### config.mk
export PLATFORM = asap7
export DESIGN_NAME = bus_source_arbiter
export DESIGN_NICKNAME = d
export VERILOG_FILES = /design/src/rtl/bus_source_arbiter.sv
export SDC_FILE = /design/constraint.sdc
export NUM_CORES = 1
export LEC_CHECK = 0
export BUFFER_PORTS_ARGS = -buffer_cell BUFx2_ASAP7_75t_R
export CAP_MARGIN = 40
export CORE_ASPECT_RATIO = 1.1
export CORE_MARGIN = 1.2
export CORE_UTILIZATION = 45
export CORNER = TC
export DETAILED_ROUTE_END_ITERATION = 16
export HOLD_SLACK_MARGIN = 3.0
export PLACE_DENSITY = 0.7
export SLEW_MARGIN = 20
export SYNTH_ARGS = -nofsm -noshare
export SYNTH_HDL_FRONTEND = slang
export SYNTH_SLANG_ARGS = --single-unit
### constraint.sdc
# times in ps, capacitances in fF
create_clock -name clk -period 580 [get_ports clk]
set_input_delay 58 -clock clk [delete_from_list [all_inputs] [get_ports clk]]
set_output_delay 58 -clock clk [all_outputs]
set_load 2 [all_outputs]
### src/rtl/bus_source_arbiter.sv
// bus_source_arbiter: round-robin owner of the shared bus; req[NSRC] in, registered one-hot grant, bus_sel code, bus_valid and hold_cnt out; lock keeps the owner for at most MAXHOLD cycles; clr is an async active-low reset
module bus_source_arbiter #(
  parameter int NSRC    = 24,
  parameter int SELW    = 5,
  parameter int MAXHOLD = 4
) (
  input  logic            clk,
  input  logic            clr,
  input  logic [NSRC-1:0] req,
  input  logic            lock,
  output logic [NSRC-1:0] grant,
  output logic [SELW-1:0] bus_sel,
  output logic            bus_valid,
  output logic [2:0]      hold_cnt
);
  typedef enum logic {IDLE, OWNED} state_t;
  state_t state, state_d;
  logic [SELW-1:0] last, last_d, sel_d, base, win;
  logic [NSRC-1:0] grant_d;
  logic [2:0] hold_d;
  logic found, keep;
  int idx;
  always_comb begin
    base = state == OWNED ? bus_sel : last;
    found = 1'b0;
    win = '0;
    idx = 0;
    for (int i = 1; i <= NSRC; i++) begin
      idx = int'(base) + i;
      idx = idx >= NSRC ? idx - NSRC : idx;
      if (!found && req[SELW'(idx)]) begin
        found = 1'b1;
        win = SELW'(idx);
      end
    end
  end
  assign keep = state == OWNED && req[bus_sel] && lock && hold_cnt < 3'(MAXHOLD);
  always_comb begin
    state_d = found ? OWNED : IDLE;
    last_d = state == OWNED ? bus_sel : last;
    grant_d = found ? NSRC'(1) << win : '0;
    sel_d = found ? win : '0;
    hold_d = found ? 3'd1 : 3'd0;
    if (keep) begin
      state_d = state;
      last_d = last;
      grant_d = grant;
      sel_d = bus_sel;
      hold_d = hold_cnt + 3'd1;
    end
  end
  always_ff @(posedge clk or negedge clr) begin
    if (!clr) begin
      state <= IDLE;
      last <= SELW'(NSRC - 1);
      grant <= '0;
      bus_sel <= '0;
      hold_cnt <= '0;
    end else begin
      state <= state_d;
      last <= last_d;
      grant <= grant_d;
      bus_sel <= sel_d;
      hold_cnt <= hold_d;
    end
  end
  assign bus_valid = |grant;
endmodule

### asap7_excerpts/config.mk
# From asap7/config.mk (excerpt)
# A value set with ?= is a default, which the design's own settings replace.
export DONT_USE_CELLS          = *x1p*_ASAP7* *xp*_ASAP7*
export DONT_USE_CELLS          += SDF* ICG*
export IO_PLACER_H             ?= M4
export IO_PLACER_V             ?= M5
export MIN_ROUTING_LAYER       ?= M2
export MIN_CLK_ROUTING_LAYER   ?= M4
export MAX_ROUTING_LAYER       ?= M7
### asap7_excerpts/tech.lef
# From asap7/lef/asap7_tech_1x_201209.lef (excerpt)
LAYER M1
  TYPE ROUTING ;
  DIRECTION VERTICAL ;
  PITCH 0.036 ;
  WIDTH 0.018 ;
END M1
LAYER M2
  TYPE ROUTING ;
  DIRECTION HORIZONTAL ;
  WIDTH 0.018 ;
  PITCH 0.045 0.036 ;
END M2
LAYER M3
  TYPE ROUTING ;
  DIRECTION VERTICAL ;
  PITCH 0.036 ;
  WIDTH 0.018 ;
END M3
LAYER M4
  TYPE ROUTING ;
  DIRECTION HORIZONTAL ;
  PITCH 0.048 ;
  WIDTH 0.024 ;
END M4
LAYER M5
  TYPE ROUTING ;
  DIRECTION VERTICAL ;
  PITCH 0.048 ;
  WIDTH 0.024 ;
END M5
LAYER M6
  TYPE ROUTING ;
  DIRECTION HORIZONTAL ;
  PITCH 0.064 ;
  WIDTH 0.032 ;
END M6
LAYER M7
  TYPE ROUTING ;
  DIRECTION VERTICAL ;
  PITCH 0.064 ;
  WIDTH 0.032 ;
  TYPE ROUTING ;
  DIRECTION VERTICAL ;
END M7
# From asap7/lef/asap7sc7p5t_28_R_1x_220121a.lef (excerpt)
SITE asap7sc7p5t
  CLASS CORE ;
  SIZE 0.054 BY 0.270 ;
END asap7sc7p5t
### asap7_excerpts/setRC.tcl
# From asap7/setRC.tcl (excerpt)
# kohm/um and fF/um, for estimates until the routed wires are extracted.
set_layer_rc -layer M2 -resistance 4.62311E-02 -capacitance 1.84542E-01
set_layer_rc -layer M3 -resistance 3.63251E-02 -capacitance 1.53955E-01
set_layer_rc -layer M4 -resistance 2.03083E-02 -capacitance 1.89434E-01
set_layer_rc -layer M5 -resistance 1.93005E-02 -capacitance 1.71593E-01
set_layer_rc -layer M6 -resistance 1.18619E-02 -capacitance 1.76146E-01
set_layer_rc -layer M7 -resistance 1.25311E-02 -capacitance 1.47030E-01
set_wire_rc -signal -resistance 3.23151E-02 -capacitance 1.73323E-01
set_wire_rc -clock -resistance 5.13971E-02 -capacitance 1.44549E-01
### asap7_excerpts/cells.lib
/* Parts of the Liberty data used for synthesis and timing (excerpt, values as in the source).
   Cells: for some kinds of gate, the type with the most total area after synthesis of the first
   run. Some cells of the worst setup path after layout of the first run are included. Some of that
   path's arcs have their delay table, in full. The other tables are samples, cut to their first
   index points. All files have the units and conditions of the first. Other cells, attributes and
   tables are omitted. */
/* asap7/lib/NLDM/asap7sc7p5t_AO_RVT_TT_nldm_211120.lib.gz */
library (asap7sc7p5t_AO_RVT_TT_nldm_211120) {
  delay_model : table_lookup;
  capacitive_load_unit (1,ff);
  leakage_power_unit : "1pW";
  time_unit : "1ps";
  voltage_unit : "1V";
  input_threshold_pct_fall : 50;
  input_threshold_pct_rise : 50;
  nom_temperature : 25;
  nom_voltage : 0.7;
  output_threshold_pct_fall : 50;
  output_threshold_pct_rise : 50;
  slew_lower_threshold_pct_fall : 10;
  slew_lower_threshold_pct_rise : 10;
  slew_upper_threshold_pct_fall : 90;
  slew_upper_threshold_pct_rise : 90;
  operating_conditions (PVT_0P7V_25C) {
    process : 1;
    temperature : 25;
    voltage : 0.7;
  }
  cell (AO211x2_ASAP7_75t_R) {
    area : 0.23328;
    leakage_power () {
      value : 187.765;
    }
    pin (Y) {
      direction : output;
      function : "(A1 * A2) + (B) + (C)";
    }
    pin (A1) {
      direction : input;
      capacitance : 0.904652;
    }
    pin (A2) {
      direction : input;
      capacitance : 0.85239;
    }
    pin (B) {
      direction : input;
      capacitance : 0.820134;
    }
    pin (C) {
      direction : input;
      capacitance : 0.859869;
    }
  }
}
/* asap7/lib/NLDM/asap7sc7p5t_INVBUF_RVT_TT_nldm_220122.lib.gz */
library (asap7sc7p5t_INVBUF_RVT_TT_nldm_211120) {
  lu_table_template (delay_template_7x7_x1) {
    variable_1 : input_net_transition;
    variable_2 : total_output_net_capacitance;
  }
  cell (BUFx3_ASAP7_75t_R) {
    area : 0.08748;
    pin (Y) {
      direction : output;
      function : "A";
      timing () {
        related_pin : "A";
        timing_sense : positive_unate;
        timing_type : combinational;
        cell_rise (delay_template_7x7_x1) {
          index_1 ("5, 10, 20, 40, 80, 160, 320");
          index_2 ("1.44, 2.88, 5.76, 11.52, 23.04, 46.08, 92.16");
          values ( \
            "15.3359, 17.743, 21.9643, 29.8402, 45.2127, 75.7325, 136.685", \
            "17.108, 19.5031, 23.7218, 31.6066, 46.9681, 77.5072, 138.462", \
            "20.3993, 22.7706, 26.961, 34.7612, 50.1283, 80.6707, 141.619", \
            "25.6271, 28.069, 32.3295, 40.228, 55.5787, 85.9752, 146.954", \
            "32.6833, 35.2581, 39.5581, 47.4627, 62.842, 93.3083, 154.336", \
            "41.9449, 44.8229, 49.3642, 57.2867, 72.6131, 103.187, 164.469", \
            "53.6869, 56.99, 62.0785, 70.2437, 85.4655, 115.86, 176.886" \
          );
        }
      }
    }
    pin (A) {
      direction : input;
      capacitance : 0.62959;
    }
  }
}
/* asap7/lib/NLDM/asap7sc7p5t_OA_RVT_TT_nldm_211120.lib.gz */
library (asap7sc7p5t_OA_RVT_TT_nldm_211120) {
  cell (OA211x2_ASAP7_75t_R) {
    area : 0.11664;
    leakage_power () {
      value : 158.446;
    }
    pin (Y) {
      direction : output;
      function : "(A1 * B * C) + (A2 * B * C)";
    }
    pin (A1) {
      direction : input;
      capacitance : 0.488092;
    }
    pin (A2) {
      direction : input;
      capacitance : 0.516908;
    }
    pin (B) {
      direction : input;
      capacitance : 0.393812;
    }
    pin (C) {
      direction : input;
      capacitance : 0.404454;
    }
  }
}
/* asap7/lib/NLDM/asap7sc7p5t_SEQ_RVT_TT_nldm_220123.lib */
library (asap7sc7p5t_SEQ_RVT_TT_nldm_220123) {
  lu_table_template (delay_template_7x7) {
    variable_1 : input_net_transition;
    variable_2 : total_output_net_capacitance;
  }
  power_lut_template (passive_power_template_7x1) {
    variable_1 : input_transition_time;
  }
  cell (DFFASRHQNx1_ASAP7_75t_R) {
    area : 0.37908;
    leakage_power () {
      value : 288.555;
    }
    pin (QN) {
      direction : output;
      function : "IQN";
      timing () {
        related_pin : "CLK";
        timing_sense : non_unate;
        timing_type : rising_edge;
        cell_rise (delay_template_7x7) {
          index_1 ("5, 10, 20, 40, 80, 160, 320");
          index_2 ("0.72, 1.44, 2.88, 5.76, 11.52, 23.04, 46.08");
          values ( \
            "51.286, 56.4726, 65.0016, 79.1087, 103.387, 149.391, 240.437", \
            "53.0107, 58.1956, 66.7304, 80.8384, 105.117, 151.12, 242.151", \
            "56.3661, 61.5683, 70.0939, 84.197, 108.496, 154.343, 245.679", \
            "61.9452, 67.1315, 75.668, 89.7751, 114.05, 160.054, 251.087", \
            "69.8395, 75.034, 83.5705, 97.6775, 121.97, 167.944, 259.157", \
            "80.5917, 85.7686, 94.3048, 108.414, 132.658, 178.637, 269.669", \
            "94.6007, 99.7828, 108.309, 122.414, 146.703, 192.672, 283.54" \
          );
        }
      }
    }
    pin (CLK) {
      direction : input;
      capacitance : 0.462899;
      internal_power () {
        when : "(!D * !RESETN * !SETN * !QN)";
        rise_power (passive_power_template_7x1) {
          index_1 ("5, 10, 20");
          values ( \
            "0.267014, 0.264108, 0.259228" \
          );
        }
      }
    }
    pin (D) {
      direction : input;
      capacitance : 0.561679;
    }
    pin (RESETN) {
      direction : input;
      capacitance : 0.73979;
    }
    pin (SETN) {
      direction : input;
      capacitance : 1.07945;
    }
    ff (IQN,IQNN) {
      clear : "!SETN";
      clocked_on : "CLK";
      next_state : "!D";
      preset : "!RESETN";
    }
  }
}
/* asap7/lib/NLDM/asap7sc7p5t_SIMPLE_RVT_TT_nldm_211120.lib.gz */
library (asap7sc7p5t_SIMPLE_RVT_TT_nldm_211120) {
  lu_table_template (delay_template_7x7_x1) {
    variable_1 : input_net_transition;
    variable_2 : total_output_net_capacitance;
  }
  cell (NAND2x1_ASAP7_75t_R) {
    area : 0.08748;
    leakage_power () {
      value : 91.2355;
    }
    pin (Y) {
      direction : output;
      function : "(!A) + (!B)";
    }
    pin (A) {
      direction : input;
      capacitance : 0.990183;
    }
    pin (B) {
      direction : input;
      capacitance : 0.990331;
    }
  }
  cell (NOR3x1_ASAP7_75t_R) {
    area : 0.16038;
    pin (Y) {
      direction : output;
      function : "(!A * !B * !C)";
      timing () {
        related_pin : "A";
        timing_sense : negative_unate;
        timing_type : combinational;
        cell_fall (delay_template_7x7_x1) {
          index_1 ("5, 10, 20, 40, 80, 160, 320");
          index_2 ("0.72, 1.44, 2.88, 5.76, 11.52, 23.04, 46.08");
          values ( \
            "8.58032, 11.1564, 16.043, 25.5269, 44.2726, 81.6676, 156.349", \
            "10.2442, 12.7289, 17.6523, 27.2404, 45.995, 83.386, 158.09", \
            "13.0715, 16.1143, 21.1043, 30.5789, 49.514, 86.8554, 161.565", \
            "17.0193, 21.0426, 27.5127, 37.5618, 56.3144, 93.729, 168.52", \
            "22.5826, 27.9896, 36.6271, 50.0996, 70.816, 108.484, 182.961", \
            "30.4854, 37.734, 49.5325, 68.0397, 95.2895, 137.513, 212.026", \
            "41.9289, 51.8092, 67.1664, 92.5135, 130.158, 186.132, 269.703" \
          );
        }
      }
    }
    pin (A) {
      direction : input;
      capacitance : 1.31584;
    }
    pin (B) {
      direction : input;
      capacitance : 1.27821;
    }
    pin (C) {
      direction : input;
      capacitance : 1.2352;
    }
  }
  cell (OR3x1_ASAP7_75t_R) {
    area : 0.08748;
    leakage_power () {
      value : 98.7865;
    }
    pin (Y) {
      direction : output;
      function : "(A) + (B) + (C)";
    }
    pin (A) {
      direction : input;
      capacitance : 0.591509;
    }
    pin (B) {
      direction : input;
      capacitance : 0.553062;
    }
    pin (C) {
      direction : input;
      capacitance : 0.553348;
    }
  }
}
**Cells and area after synthesis of the first run, for the excerpt's cell types**

Instances and area:

| cell | number | total area (um^2) |
|---|---|---|
| DFFASRHQNx1 | 38 | 14.405 |
| OA211x2 | 84 | 9.798 |
| AO211x2 | 34 | 7.932 |
| NAND2x1 | 55 | 4.811 |
| OR3x1 | 47 | 4.112 |
| BUFx3 | 26 | 2.274 |
| NOR3x1 | 5 | 0.802 |
| other types (39) | 566 | 57.999 |
| total | 855 | 102.133 |

**Worst setup path after layout of the first run, arc by arc**

With extracted wires. A load is pins plus wire; the timer also models wire resistance, so a delay can differ from the table's value at that load.

- Kind: register to register
- Clock arrival at the launching flip-flop: 56.6 ps

Arcs:

| cell | arc | edges | input wire delay (ps) | input transition (ps) | fanout | load (fF) | arc delay (ps) |
|---|---|---|---|---|---|---|---|
| DFFASRHQNx1 | CLK to QN | rise to rise | 0.0 | 23.0 | 2 | 2.12 | 66.3 |
| BUFx6f | A to Y | rise to rise | 0.2 | 32.9 | 7 | 12.81 | 30.2 |
| BUFx3 | A to Y | rise to rise | 0.6 | 24.2 | 1 | 1.37 | 21.4 |
| NOR3x1 | A to Y | rise to fall | 0.1 | 8.9 | 2 | 1.86 | 13.8 |
| AOI21x1 | B to Y | fall to rise | 0.1 | 26.4 | 4 | 6.28 | 37.8 |
| BUFx6f | A to Y | rise to rise | 3.1 | 65.1 | 9 | 8.34 | 32.7 |
| AND4x1 | D to Y | rise to rise | 1.8 | 19.9 | 2 | 1.85 | 38.1 |
| AOI211x1 | C to Y | rise to fall | 0.1 | 25.1 | 3 | 3.07 | 22.2 |
| BUFx3 | A to Y | fall to fall | 0.4 | 50.8 | 4 | 5.07 | 35.6 |
| OA21x2 | A1 to Y | fall to fall | 0.6 | 18.1 | 2 | 1.52 | 27.3 |
| BUFx3 | A to Y | fall to fall | 0.1 | 11.6 | 7 | 5.26 | 24.0 |
| OR4x1 | A to Y | fall to fall | 0.5 | 17.3 | 2 | 1.56 | 38.8 |
| OR5x1 | E to Y | fall to fall | 0.2 | 20.3 | 2 | 1.55 | 53.5 |
| OR3x1 | A to Y | fall to fall | 0.2 | 22.6 | 4 | 2.60 | 38.5 |
| AO32x1 | B1 to Y | fall to fall | 0.4 | 25.2 | 1 | 0.67 | 33.9 |
| OA211x2 | B to Y | fall to fall | 0.1 | 11.4 | 6 | 6.50 | 48.7 |
| AOI21x1 | B to Y | fall to rise | 0.6 | 33.5 | 6 | 4.04 | 32.2 |
| AO32x1 | A3 to Y | rise to rise | 1.0 | 46.8 | 1 | 0.80 | 29.9 |

- Arrival: 691.9 ps
- Required time: 617.9 ps
- Path slack: -74.0 ps

==> results of run 1 <==
[layout make-up]
type | count | area [um^2]
Multi-Input combinational cell | 687 | 80.83
Tie cell | 38 | 1.662
Fill cell | 1122 | 81.15
Clock buffer | 8 | 0.9623
Timing Repair Buffer | 390 | 35.27
Inverter | 58 | 2.624
Tap cell | 114 | 3.324
Sequential cell | 38 | 14.41
[stage by stage]
stage	cells	cell area (um^2)	worst slack [ps]	setup TNS, ps	hold WS (ps)
2_1_floorplan	892	104.6	-57.44	-1471	31.33
3_3_place_gp	1295	133.8	-64.82	-1613	72.04
3_5_place_dp	1295	133.8	-74.87	-1821	73.75
4_1_cts	1327	138.2	-58.87	-1526	29.86
5_1_grt	1333	139.1	-82.95	-2227	29.62
6_report	1333	139.1	-74.03	-1888	23.33
[flip-flops by register name, indices dropped and copies added (netlist names)]
name / cells
bus_sel: 5
grant: 24
hold_cnt: 3
last: 5
state: 1
[Yosys cell counts, types with 7 or more instances]
cell type	n
OR3x1	47
AO21x1	50
AO32x1	36
INVx1	56
AOI22x1	8
BUFx2	45
AO211x2	34
NAND2x1	55
NOR2x1	24
AO221x1	12
XNOR2x2	13
OR2x2	31
DFFASRHQNx1	38
BUFx3	26
OA21x2	39
AND4x1	29
OR4x1	30
OAI22x1	10
AND3x1	29
OA211x2	84
AOI21x1	17
OAI21x1	13
NAND3x1	7
AND2x2	38
AND5x1	8
OA22x2	8
OR5x1	16
AOI221x1	13
[cells by family after synthesis]
| logic type | Yosys count |
|---|---|
| simple gates | 324 |
| compound gates | 347 |
| buf+inv | 131 |
| xor+xnor | 14 |
| flops | 38 |
| other cells | 1 |
[path summary, 6_finish.rpt]
| kind | cells past startpoint | slack (ps) | endpoint | startpoint |
|---|---|---|---|---|
| hold / removal | 1 | 23 | grant[22] | clr |
| setup reg to reg | 17 | -74 | grant[19] | state |
| min in group clk | 2 | 73 | grant[0] | grant[0] |
| max in group asynchronous | 1 | 464 | last[2] | clr |
| setup / recovery | 17 | -74 | grant[19] | state |
| hold reg to reg | 2 | 73 | grant[0] | grant[0] |
[timing repair]
item,4_1_cts,5_1_grt
endpoints found under the hold margin,0,0
setup buffers,18,5
gates resized for setup,33,7
hold buffers,0,0
pin swaps,37,14
setup endpoints to repair,29,29
gates cloned,6,1
[routing by layer]
metal / up-vias / track usage / part of all wire
M7: - / 0 / 0
M6: 0 / 0 / 0.00086
M5: 4 / 0.03722 / 0.047
M4: 140 / 0.03465 / 0.15
M3: 1137 / 0.2933 / 0.51
M2: 5954 / 0.2826 / 0.29
M1: 4066 / - / -
==> impl_results.md, run 1 <==
- Final setup viols: 29
- HPWL Detailed: 2.831 mm
- Die Width: 16.76 um
- Synthesized flop and latch total: 38
- Final hold vios: 0
- Root Driver: BUFx4
- Average wire per standard cell: 2.611 um
- Yosys warns: 1
- Failing checks: setup timing
- GPL Wtd Cong: 0.6617
- Synth area leaders: DFFASRHQNx1 (14%), OA211x2 (9.6%), AO211x2 (7.8%)
- WL M4: 521 um
- Clk slew on worst S/H paths: 23 ps
- Number of CTS-inserted buffers: 5
- Largest family of logic cells by synthesized area: compound AO/OA/AOI/OAI gates
- M3 wire length: 1.772 mm
- Antenna Diode Count: 0
- H-Tree Level Count: 2
- GRT overflow: 0
- Layout area overhead: 36.17%
- Status: complete, but fails checks
- Synth Instances: 855
- Simple-gate share of the synthesized area: 0.3029
- Cell repeated most along the worst path: BUFx3
- Final WL: 3.480 mm
- Worst path slowest cell: DFFASRHQNx1
- Crit-path max FO: 9
- Async S/R FF share, synth: 1.000
- Sequential share of the synthesized area: 0.1410
- Drt first pass iters: 4
- Final Cycle Share: 1.128
- Final Critical Period: 654.0 ps
- Area share of xor/xnor cells in the synthesized design: 0.02198
- Compound-gate portion of the synthesized area: 0.4515
- RSZ-0062 raised after global routing: true
- Port Buffers: 59
- Synth Flop Type: DFFASRHQNx1
- Nature of the critical path startpoint: flop
- Cells along the critical path: BUFx6f -> BUFx3 -> NOR3x1 -> AOI21x1 -> BUFx6f -> AND4x1 -> AOI211x1 -> BUFx3 -> OA21x2 -> BUFx3 -> OR4x1 -> OR5x1 -> OR3x1 -> AO32x1 -> OA211x2 -> AOI21x1 -> AO32x1
- Drt drc: 0
- WP data arrival: 692 ps
- Routed vias: 11300
- Critical path buffer and inverter count: 5
- Post-synthesis cell area: 102.1 um^2
- Post-route antenna net violation count: 0
- Synth area leader: DFFASRHQNx1
- Final WS setup: -74.03 ps
- First-pass GRT wire length: 5.242 mm
- Pin count of the biggest net entering global routing: 39
- Post-synth top area share: 0.1410
- Die Y-Extent: 18.20 um
- Adder-cell area share of the yosys netlist: 0
- Critical path's largest stage delay: 66 ps
- Number of max-cap violations: 0
- CTS tree: done
- Kind of critical path: reg -> reg
- DIE AREA: 305.1 um^2
- DR iter-0 viols: 371
- Fmax: 1529 MHz
- Share of layout cells above drive strength 1: 0.5701
- Final net count: 1245
- Synth cell types: 46
- Clk Latency, worst-skew pair: 57 ps
- Slew HR: 0.4233
- Worst-margin pin slew: 184.5 ps
- Via density: 8.478
- Core Box Area: 220.2 um^2
- M2 Wirelength: 1.018 mm
- Syn Area/Cell: 0.1195 um^2
- Max-slew violations: 0
- Total track usage: 0.1343
- CP Capture Type: flop
- Final Util: 0.6315
- Most frequent cells in the layout: BUFx3 (296), OA211x2 (84), BUFx2 (62)
- Initial Util: 0.4638
- Number of global-route vias before repair: 9888
- Clk sinks: 38
- Row count: 57
- Most common cell after layout, fill and taps aside: BUFx3
- Hold Path Class: in -> async
- Cell family with most CP delay: compound AO/OA/AOI/OAI gates
- IO Count: 60
- Worst Clk Skew: 3.908 ps
- Clk buf depth: 2
- Crit path required time: 618 ps
Power of run 1 is not shown: default switching activity piles up to over one toggle a cycle in this logic, so the estimate is an artifact.
==> run 2: changes to the inputs <==
==> constraint.sdc (replaced) <==
# times in ps, capacitances in fF
create_clock -name clk -period 580 [get_ports clk]
set_input_delay 116 -clock clk [delete_from_list [all_inputs] [get_ports clk]]
set_output_delay 116 -clock clk [all_outputs]
set_load 2 [all_outputs]
==> run 2 against run 1 <==
Against the previous run:
- register-to-register slack lost 3 ps
- die area is the same
- clock skew shrank 0.31 ps
- via count shrank 0.29%
- flip-flop and latch count is the same
- the flow still finishes with violations (setup timing)
- first-iteration DRC count shrank 7.5%
- critical path type unchanged
- global-route usage is essentially flat
==> impl_results.md, run 2 (synthesized netlist as in run 1, its figures left out) <==
- Status: complete, but fails checks (unchanged)
- Failing checks: setup timing (unchanged)
- Initial Util: 0.4638 (unchanged)
- Routed vias: 11270 (was 11300)
- WHS Path Cells: 2
- Dpl ws: -74.54 ps (was -74.87 ps)
- Hold Path Class: reg -> reg (was in -> async)
- Number of global-route vias before repair: 9864 (was 9888)
- Layout area overhead: 37.66% (was 36.17%)
- Largest register FFs: 24 (unchanged)
- Antenna Diode Count: 0 (unchanged)
- M3 wire length: 1.794 mm (was 1.772 mm)
- Final Critical Period: 657.3 ps (was 654.0 ps)
- Crit-path max FO: 7 (was 9)
- Cell repeated most along the worst path: BUFx6f (was BUFx3)
- Clk Latency, worst-skew pair: 57 ps (about the same)
- Nature of the critical path startpoint: flop (unchanged)
- Most common cell after layout, fill and taps aside: BUFx3 (unchanged)
- Critical path's largest stage delay: 67 ps (was 66 ps)
- Via density: 8.328 (was 8.478)
- Area of placed instances: 135.2 um^2 (was 133.8 um^2)
- Pin count of the biggest net entering global routing: 39 (unchanged)
- Top reg by flops: grant (unchanged)
- Cells along the critical path: BUFx6f -> AND2x4 -> AO21x2 -> BUFx6f -> XNOR2x2 -> OA211x2 -> OR2x2 -> OA21x2 -> BUFx6f -> OR4x1 -> OR5x1 -> OR3x1 -> AO32x1 -> OA211x2 -> AOI21x1 -> AO32x1 (was BUFx6f -> BUFx3 -> NOR3x1 -> AOI21x1 -> BUFx6f -> AND4x1 -> AOI211x1 -> BUFx3 -> OA21x2 -> BUFx3 -> OR4x1 -> OR5x1 -> OR3x1 -> AO32x1 -> OA211x2 -> AOI21x1 -> AO32x1)
- Die Width: 16.76 um (unchanged)
- Average wire per standard cell: 2.579 um (was 2.611 um)
- H-Tree Level Count: 2 (unchanged)
- RSZ-0062 raised after global routing: true (unchanged)
- Row count: 57 (unchanged)
- Final WS setup: -77.26 ps (was -74.03 ps)
- Fmax: 1521 MHz (was 1529 MHz)
- Clk buf depth: 2 (unchanged)
- Drt drc: 0 (unchanged)
- Share of layout cells above drive strength 1: 0.5795 (was 0.5701)
- DIE AREA: 305.1 um^2 (unchanged)
- M2 Wirelength: 1.027 mm (was 1.018 mm)
- Cell family with most CP delay: compound AO/OA/AOI/OAI gates (unchanged)
- WL M4: 522 um (was 521 um)
- First-pass GRT wire length: 5.248 mm (was 5.242 mm)
- IO Count: 60 (unchanged)
- Drt first pass iters: 4 (unchanged)
- DR top layer: M5 (was M6)
- Post-route cell area: 140.6 um^2 (was 139.1 um^2)
- Number of CTS-inserted buffers: 5 (unchanged)
- Number of max-cap violations: 0 (unchanged)
- GPL Wtd Cong: 0.6540 (was 0.6617)
- Number of cells on the critical path: 16 (was 17)
- Most frequent cells in the layout: BUFx3 (311), OA211x2 (84), BUFx2 (61) (was BUFx3 (296), OA211x2 (84), BUFx2 (62))
- DR iter-0 viols: 343 (was 371)
- Final setup viols: 29 (unchanged)
- Kind of critical path: reg -> reg (unchanged)
- Max-slew violations: 0 (unchanged)
- Worst hold slack: 71.94 ps (was 23.33 ps)
- Regs by FF count: grant x24, bus_sel x5, last x5 (unchanged)
- Die Y-Extent: 18.20 um (unchanged)
- Total track usage: 0.1342 (was 0.1343)
- HPWL Detailed: 2.846 mm (was 2.831 mm)
- Cells on worst reg2reg path: 16 (was 17)
- Port Buffers: 59 (unchanged)
- CP Capture Type: flop (unchanged)
- GRT overflow: 0 (unchanged)
- Critical path buffer and inverter count: 3 (was 5)
- Slew HR: 0.4334 (was 0.4233)
- Final WL: 3.490 mm (was 3.480 mm)
- Worst Clk Skew: 3.602 ps (was 3.908 ps)
- Final hold vios: 0 (unchanged)
- Root Driver: BUFx4 (unchanged)
- WP data arrival: 696 ps (was 692 ps)
- Core Box Area: 220.2 um^2 (unchanged)
- CTS tree: done (unchanged)
- Clk sinks: 38 (unchanged)
- Crit path required time: 619 ps (was 618 ps)
- Final Util: 0.6384 (was 0.6315)
- Clk slew on worst S/H paths: 25 ps (was 23 ps)
- Final Cycle Share: 1.133 (was 1.128)
- Final net count: 1265 (was 1245)
- Post-route antenna net violation count: 0 (unchanged)
- Worst path slowest cell: DFFASRHQNx1 (unchanged)
- Worst-margin pin slew: 181.3 ps (was 184.5 ps)
- Post-CTS Hold Buffers: 0 (unchanged)
run 2: changes by cell type in the layout (fill, tap and decap cells not counted), sizes merged:
| cell | previous run | this run |
|---|---|---|
| INV | 58 | 60 |
| BUF | 398 | 416 |
run 2: final timing paths:
kind	slack, ps	to	startpoint
min reg2reg	72	grant[3]	grant[3]
max in group asynchronous	409	last[0]	clr
max	-77	grant[19]	state
min	72	grant[3]	grant[3]
min in group asynchronous	79	grant[17]	clr
max reg2reg	-77	grant[19]	state
run 2: cell type report:
type	instances	area (um^2)
clock buffers	6	0.6853
multi-input cells	687	80.61
clock inverters	2	0.1458
repair buffers	410	37.14
well taps	114	3.324
flip-flops and latches	38	14.41
inverters	58	2.624
tie cells	38	1.662
fillers	1094	79.64
run 2: routing by layer:
layer	up-vias	global-route usage
M1	4106	-
M2	5946	0.2863
M3	1085	0.3013
M4	131	0.02787
M5	0	0.02876
M6	0	0
M7	-	0
run 2: metrics by stage:
step | cells | setup TNS, ps
floorplan | 892 | -1471
global placement | 1308 | -1613
detailed placement | 1309 | -1735
CTS | 1341 | -1523
global route | 1353 | -2140
finish | 1353 | -1907
run 2: worst reg2reg max path: cells and delay by family, from the launching register on:
family                 cells  stage delay, ps
XOR/XNOR                   1              36
buffers and inverters      3              77
flip-flops                 1              67
AND/OR/NAND/NOR            5             192
AO/OA/AOI/OAI              7             266
run 2: what timing repair did:
item | 4_1_cts | 5_1_grt
gates resized for setup | 30 | 10
setup buffers | 19 | 11
setup endpoints to repair | 29 | 29
pin swaps | 15 | 32
gates cloned | 5 | 1
Power of run 2 is left out for the same reason.
==> run 3: changes to the inputs <==
--- a/config.mk
+++ b/config.mk
@@ -7,7 +7,6 @@
 export LEC_CHECK = 0
 export BUFFER_PORTS_ARGS = -buffer_cell BUFx2_ASAP7_75t_R
 export CAP_MARGIN = 40
-export CORE_ASPECT_RATIO = 1.1
 export CORE_MARGIN = 1.2
 export CORE_UTILIZATION = 45
 export CORNER = TC
==> run 3 against run 2 <==
Against the previous run:
- global-route usage shrank 0.21 points
- clock skew shrank 0.13 ps
- the run still ends with setup timing unresolved
- core utilization grew 0.20 points
==> impl_results.md, run 3 (synthesized netlist as in run 1, its figures left out) <==
- DR iter-0 viols: 395 (was 343)
- Nature of the critical path startpoint: flop (unchanged)
- Final setup viols: 29 (unchanged)
- Final Cycle Share: 1.121 (was 1.133)
- GPL Wtd Cong: 0.6606 (was 0.6540)
- Die Y-Extent: 17.47 um (was 18.20 um)
- Core Box Area: 222.9 um^2 (was 220.2 um^2)
- M2 Wirelength: 1.132 mm (was 1.027 mm)
- Port Buffers: 59 (unchanged)
- Global routing M2 resource utilization: 0.2981 (was 0.2863)
- CTS tree: done (unchanged)
- WP data arrival: 688 ps (was 696 ps)
- Routed vias: 11350 (was 11270)
- Worst-margin pin slew: 186.5 ps (was 181.3 ps)
- Final Critical Period: 650.1 ps (was 657.3 ps)
- Total track usage: 0.1321 (was 0.1342)
- Clk slew on worst S/H paths: 21 ps (was 25 ps)
- H-Tree Level Count: 2 (unchanged)
- Row count: 55 (was 57)
- Cell repeated most along the worst path: BUFx3 (was BUFx6f)
- Status: complete, but fails checks (unchanged)
- Number of CTS-inserted buffers: 5 (unchanged)
- Regs by FF count: grant x24, bus_sel x5, last x5 (unchanged)
- CP startpoint: state (unchanged)
- GRT busiest layer: M2 (was M3)
- CP Capture Type: flop (unchanged)
- Cells along the critical path: BUFx6f -> NAND2x2 -> OA21x2 -> BUFx3 -> BUFx4f -> AND4x1 -> AOI211x1 -> NAND2x1 -> BUFx3 -> AOI221x1 -> AND5x2 -> AND4x1 -> BUFx3 -> AOI22x1 -> AND5x1 -> AND3x2 -> AND3x2 -> AO32x1 (was BUFx6f -> AND2x4 -> AO21x2 -> BUFx6f -> XNOR2x2 -> OA211x2 -> OR2x2 -> OA21x2 -> BUFx6f -> OR4x1 -> OR5x1 -> OR3x1 -> AO32x1 -> OA211x2 -> AOI21x1 -> AO32x1)
- Hold path start: grant[12] (was grant[3])
- Max-slew violations: 0 (unchanged)
- Post-route antenna net violation count: 0 (unchanged)
- RR Startpoint: state (unchanged)
- Drt drc: 0 (unchanged)
- Failing checks: setup timing (unchanged)
- Drt first pass iters: 4 (unchanged)
- M3 wire length: 1.763 mm (was 1.794 mm)
- First-pass GRT wire length: 5.201 mm (was 5.248 mm)
- Largest register FFs: 24 (unchanged)
- Die Width: 17.47 um (was 16.76 um)
- Final hold vios: 0 (unchanged)
- Clk Latency, worst-skew pair: 56 ps (was 57 ps)
- Hold Path Class: reg -> reg (unchanged)
- Worst path slowest cell: DFFASRHQNx1 (unchanged)
- Final net count: 1284 (was 1265)
- Post-CTS Hold Buffers: 0 (unchanged)
- Initial Util: 0.4581 (was 0.4638)
- Fillers: 1181 (was 1094)
- Final WL: 3.477 mm (was 3.490 mm)
- Share of layout cells above drive strength 1: 0.5919 (was 0.5795)
- Root Driver: BUFx4 (unchanged)
- M4 GRT Util: 0.03633 (was 0.02787)
- IO Count: 60 (unchanged)
- Antenna Diode Count: 0 (unchanged)
- Average wire per standard cell: 2.544 um (was 2.579 um)
- Clk sinks: 38 (unchanged)
- GR Util M3: 0.2840 (was 0.3013)
- Most common cell after layout, fill and taps aside: BUFx3 (unchanged)
- Via density: 8.301 (was 8.328)
- GRT overflow: 0 (unchanged)
- RSZ-0062 raised after global routing: true (unchanged)
- Top reg by flops: grant (unchanged)
- WL M4: 504 um (was 522 um)
- Crit-path max FO: 8 (was 7)
- Number of global-route vias before repair: 10030 (was 9864)
- Pin count of the biggest net entering global routing: 39 (unchanged)
- Final WS setup: -70.15 ps (was -77.26 ps)
- Most frequent cells in the layout: BUFx3 (328), OA211x2 (84), BUFx2 (63) (was BUFx3 (311), OA211x2 (84), BUFx2 (61))
- Area of the multi-input gates: 80.83 um^2 (was 80.61 um^2)
- Clk buf depth: 2 (unchanged)
- Fmax: 1538 MHz (was 1521 MHz)
- Number of max-cap violations: 0 (unchanged)
- Layout area overhead: 39.77% (was 37.66%)
- Kind of critical path: reg -> reg (unchanged)
- Worst Clk Skew: 3.473 ps (was 3.602 ps)
- Slew HR: 0.4171 (was 0.4334)
- Crit path required time: 618 ps (was 619 ps)
- Dpl ws: -71.20 ps (was -74.54 ps)
- DIE AREA: 305.0 um^2 (was 305.1 um^2)
- Reg area: 14.41 um^2 (unchanged)
- HPWL Detailed: 2.826 mm (was 2.846 mm)
- Critical path's largest stage delay: 67 ps (about the same)
==> run 3: final cells by class <==
type | count | share of cell area
well taps | 110 | 0.02247
repair buffers | 430 | 0.2759
tie cells | 38 | 0.01164
inverters | 58 | 0.01828
clock buffers | 7 | 0.004596
flip-flops and latches | 38 | 0.1009
multi-input cells | 686 | 0.5662
==> run 3: worst paths after layout <==
| path | to | slack (ps) | depth (start not counted) |
|---|---|---|---|
| min reg2reg | grant[12] | 72 | 2 |
| max | grant[11] | -70 | 18 |
| min in group asynchronous | grant[21] | 84 | 1 |
| max reg2reg | grant[11] | -70 | 18 |
| max in group asynchronous | last[1] | 403 | 1 |
| min | grant[12] | 72 | 2 |
==> run 3: per-layer routing <==
layer,part of all wire,vias up
M1,-,4141
M2,0.33,6071
M3,0.51,1026
M4,0.14,109
M5,0.022,0
M6,0,0
M7,0,-
==> run 3: metrics by stage <==
| step | cell area, um^2 | utilization | hold WS [ps] | setup TNS, ps | std cells |
|---|---|---|---|---|---|
| 2_1_floorplan | 104.6 | - | 67.95 | -1471 | 892 |
| 3_3_place_gp | 136.1 | 0.6105 | 72.10 | -1683 | 1316 |
| 3_5_place_dp | 136.1 | 0.6105 | 72.34 | -1844 | 1316 |
| 4_1_cts | 141.5 | 0.6346 | 71.86 | -1431 | 1358 |
| 5_1_grt | 142.8 | 0.6404 | 75.05 | -2160 | 1367 |
| 6_report | 142.8 | 0.6404 | 72.43 | -1812 | 1367 |
==> run 3: worst max-delay path: cells and delay by family (launching register included) <==
family	cells	cell delay, ps
AND/OR/NAND/NOR	8	288
AO/OA/AOI/OAI	5	145
buffers and inverters	5	122
flip-flops	1	67
==> run 3: repair_timing <==
| action | 4_1_cts | 5_1_grt |
|---|---|---|
| setup endpoints to repair | 29 | 29 |
| hold endpoints to repair | 0 | 0 |
| pin swaps | 50 | 33 |
| gates resized for setup | 42 | 10 |
| setup buffers | 29 | 7 |
| cloned | 6 | 1 |
Power of run 3 is left out for the same reason.
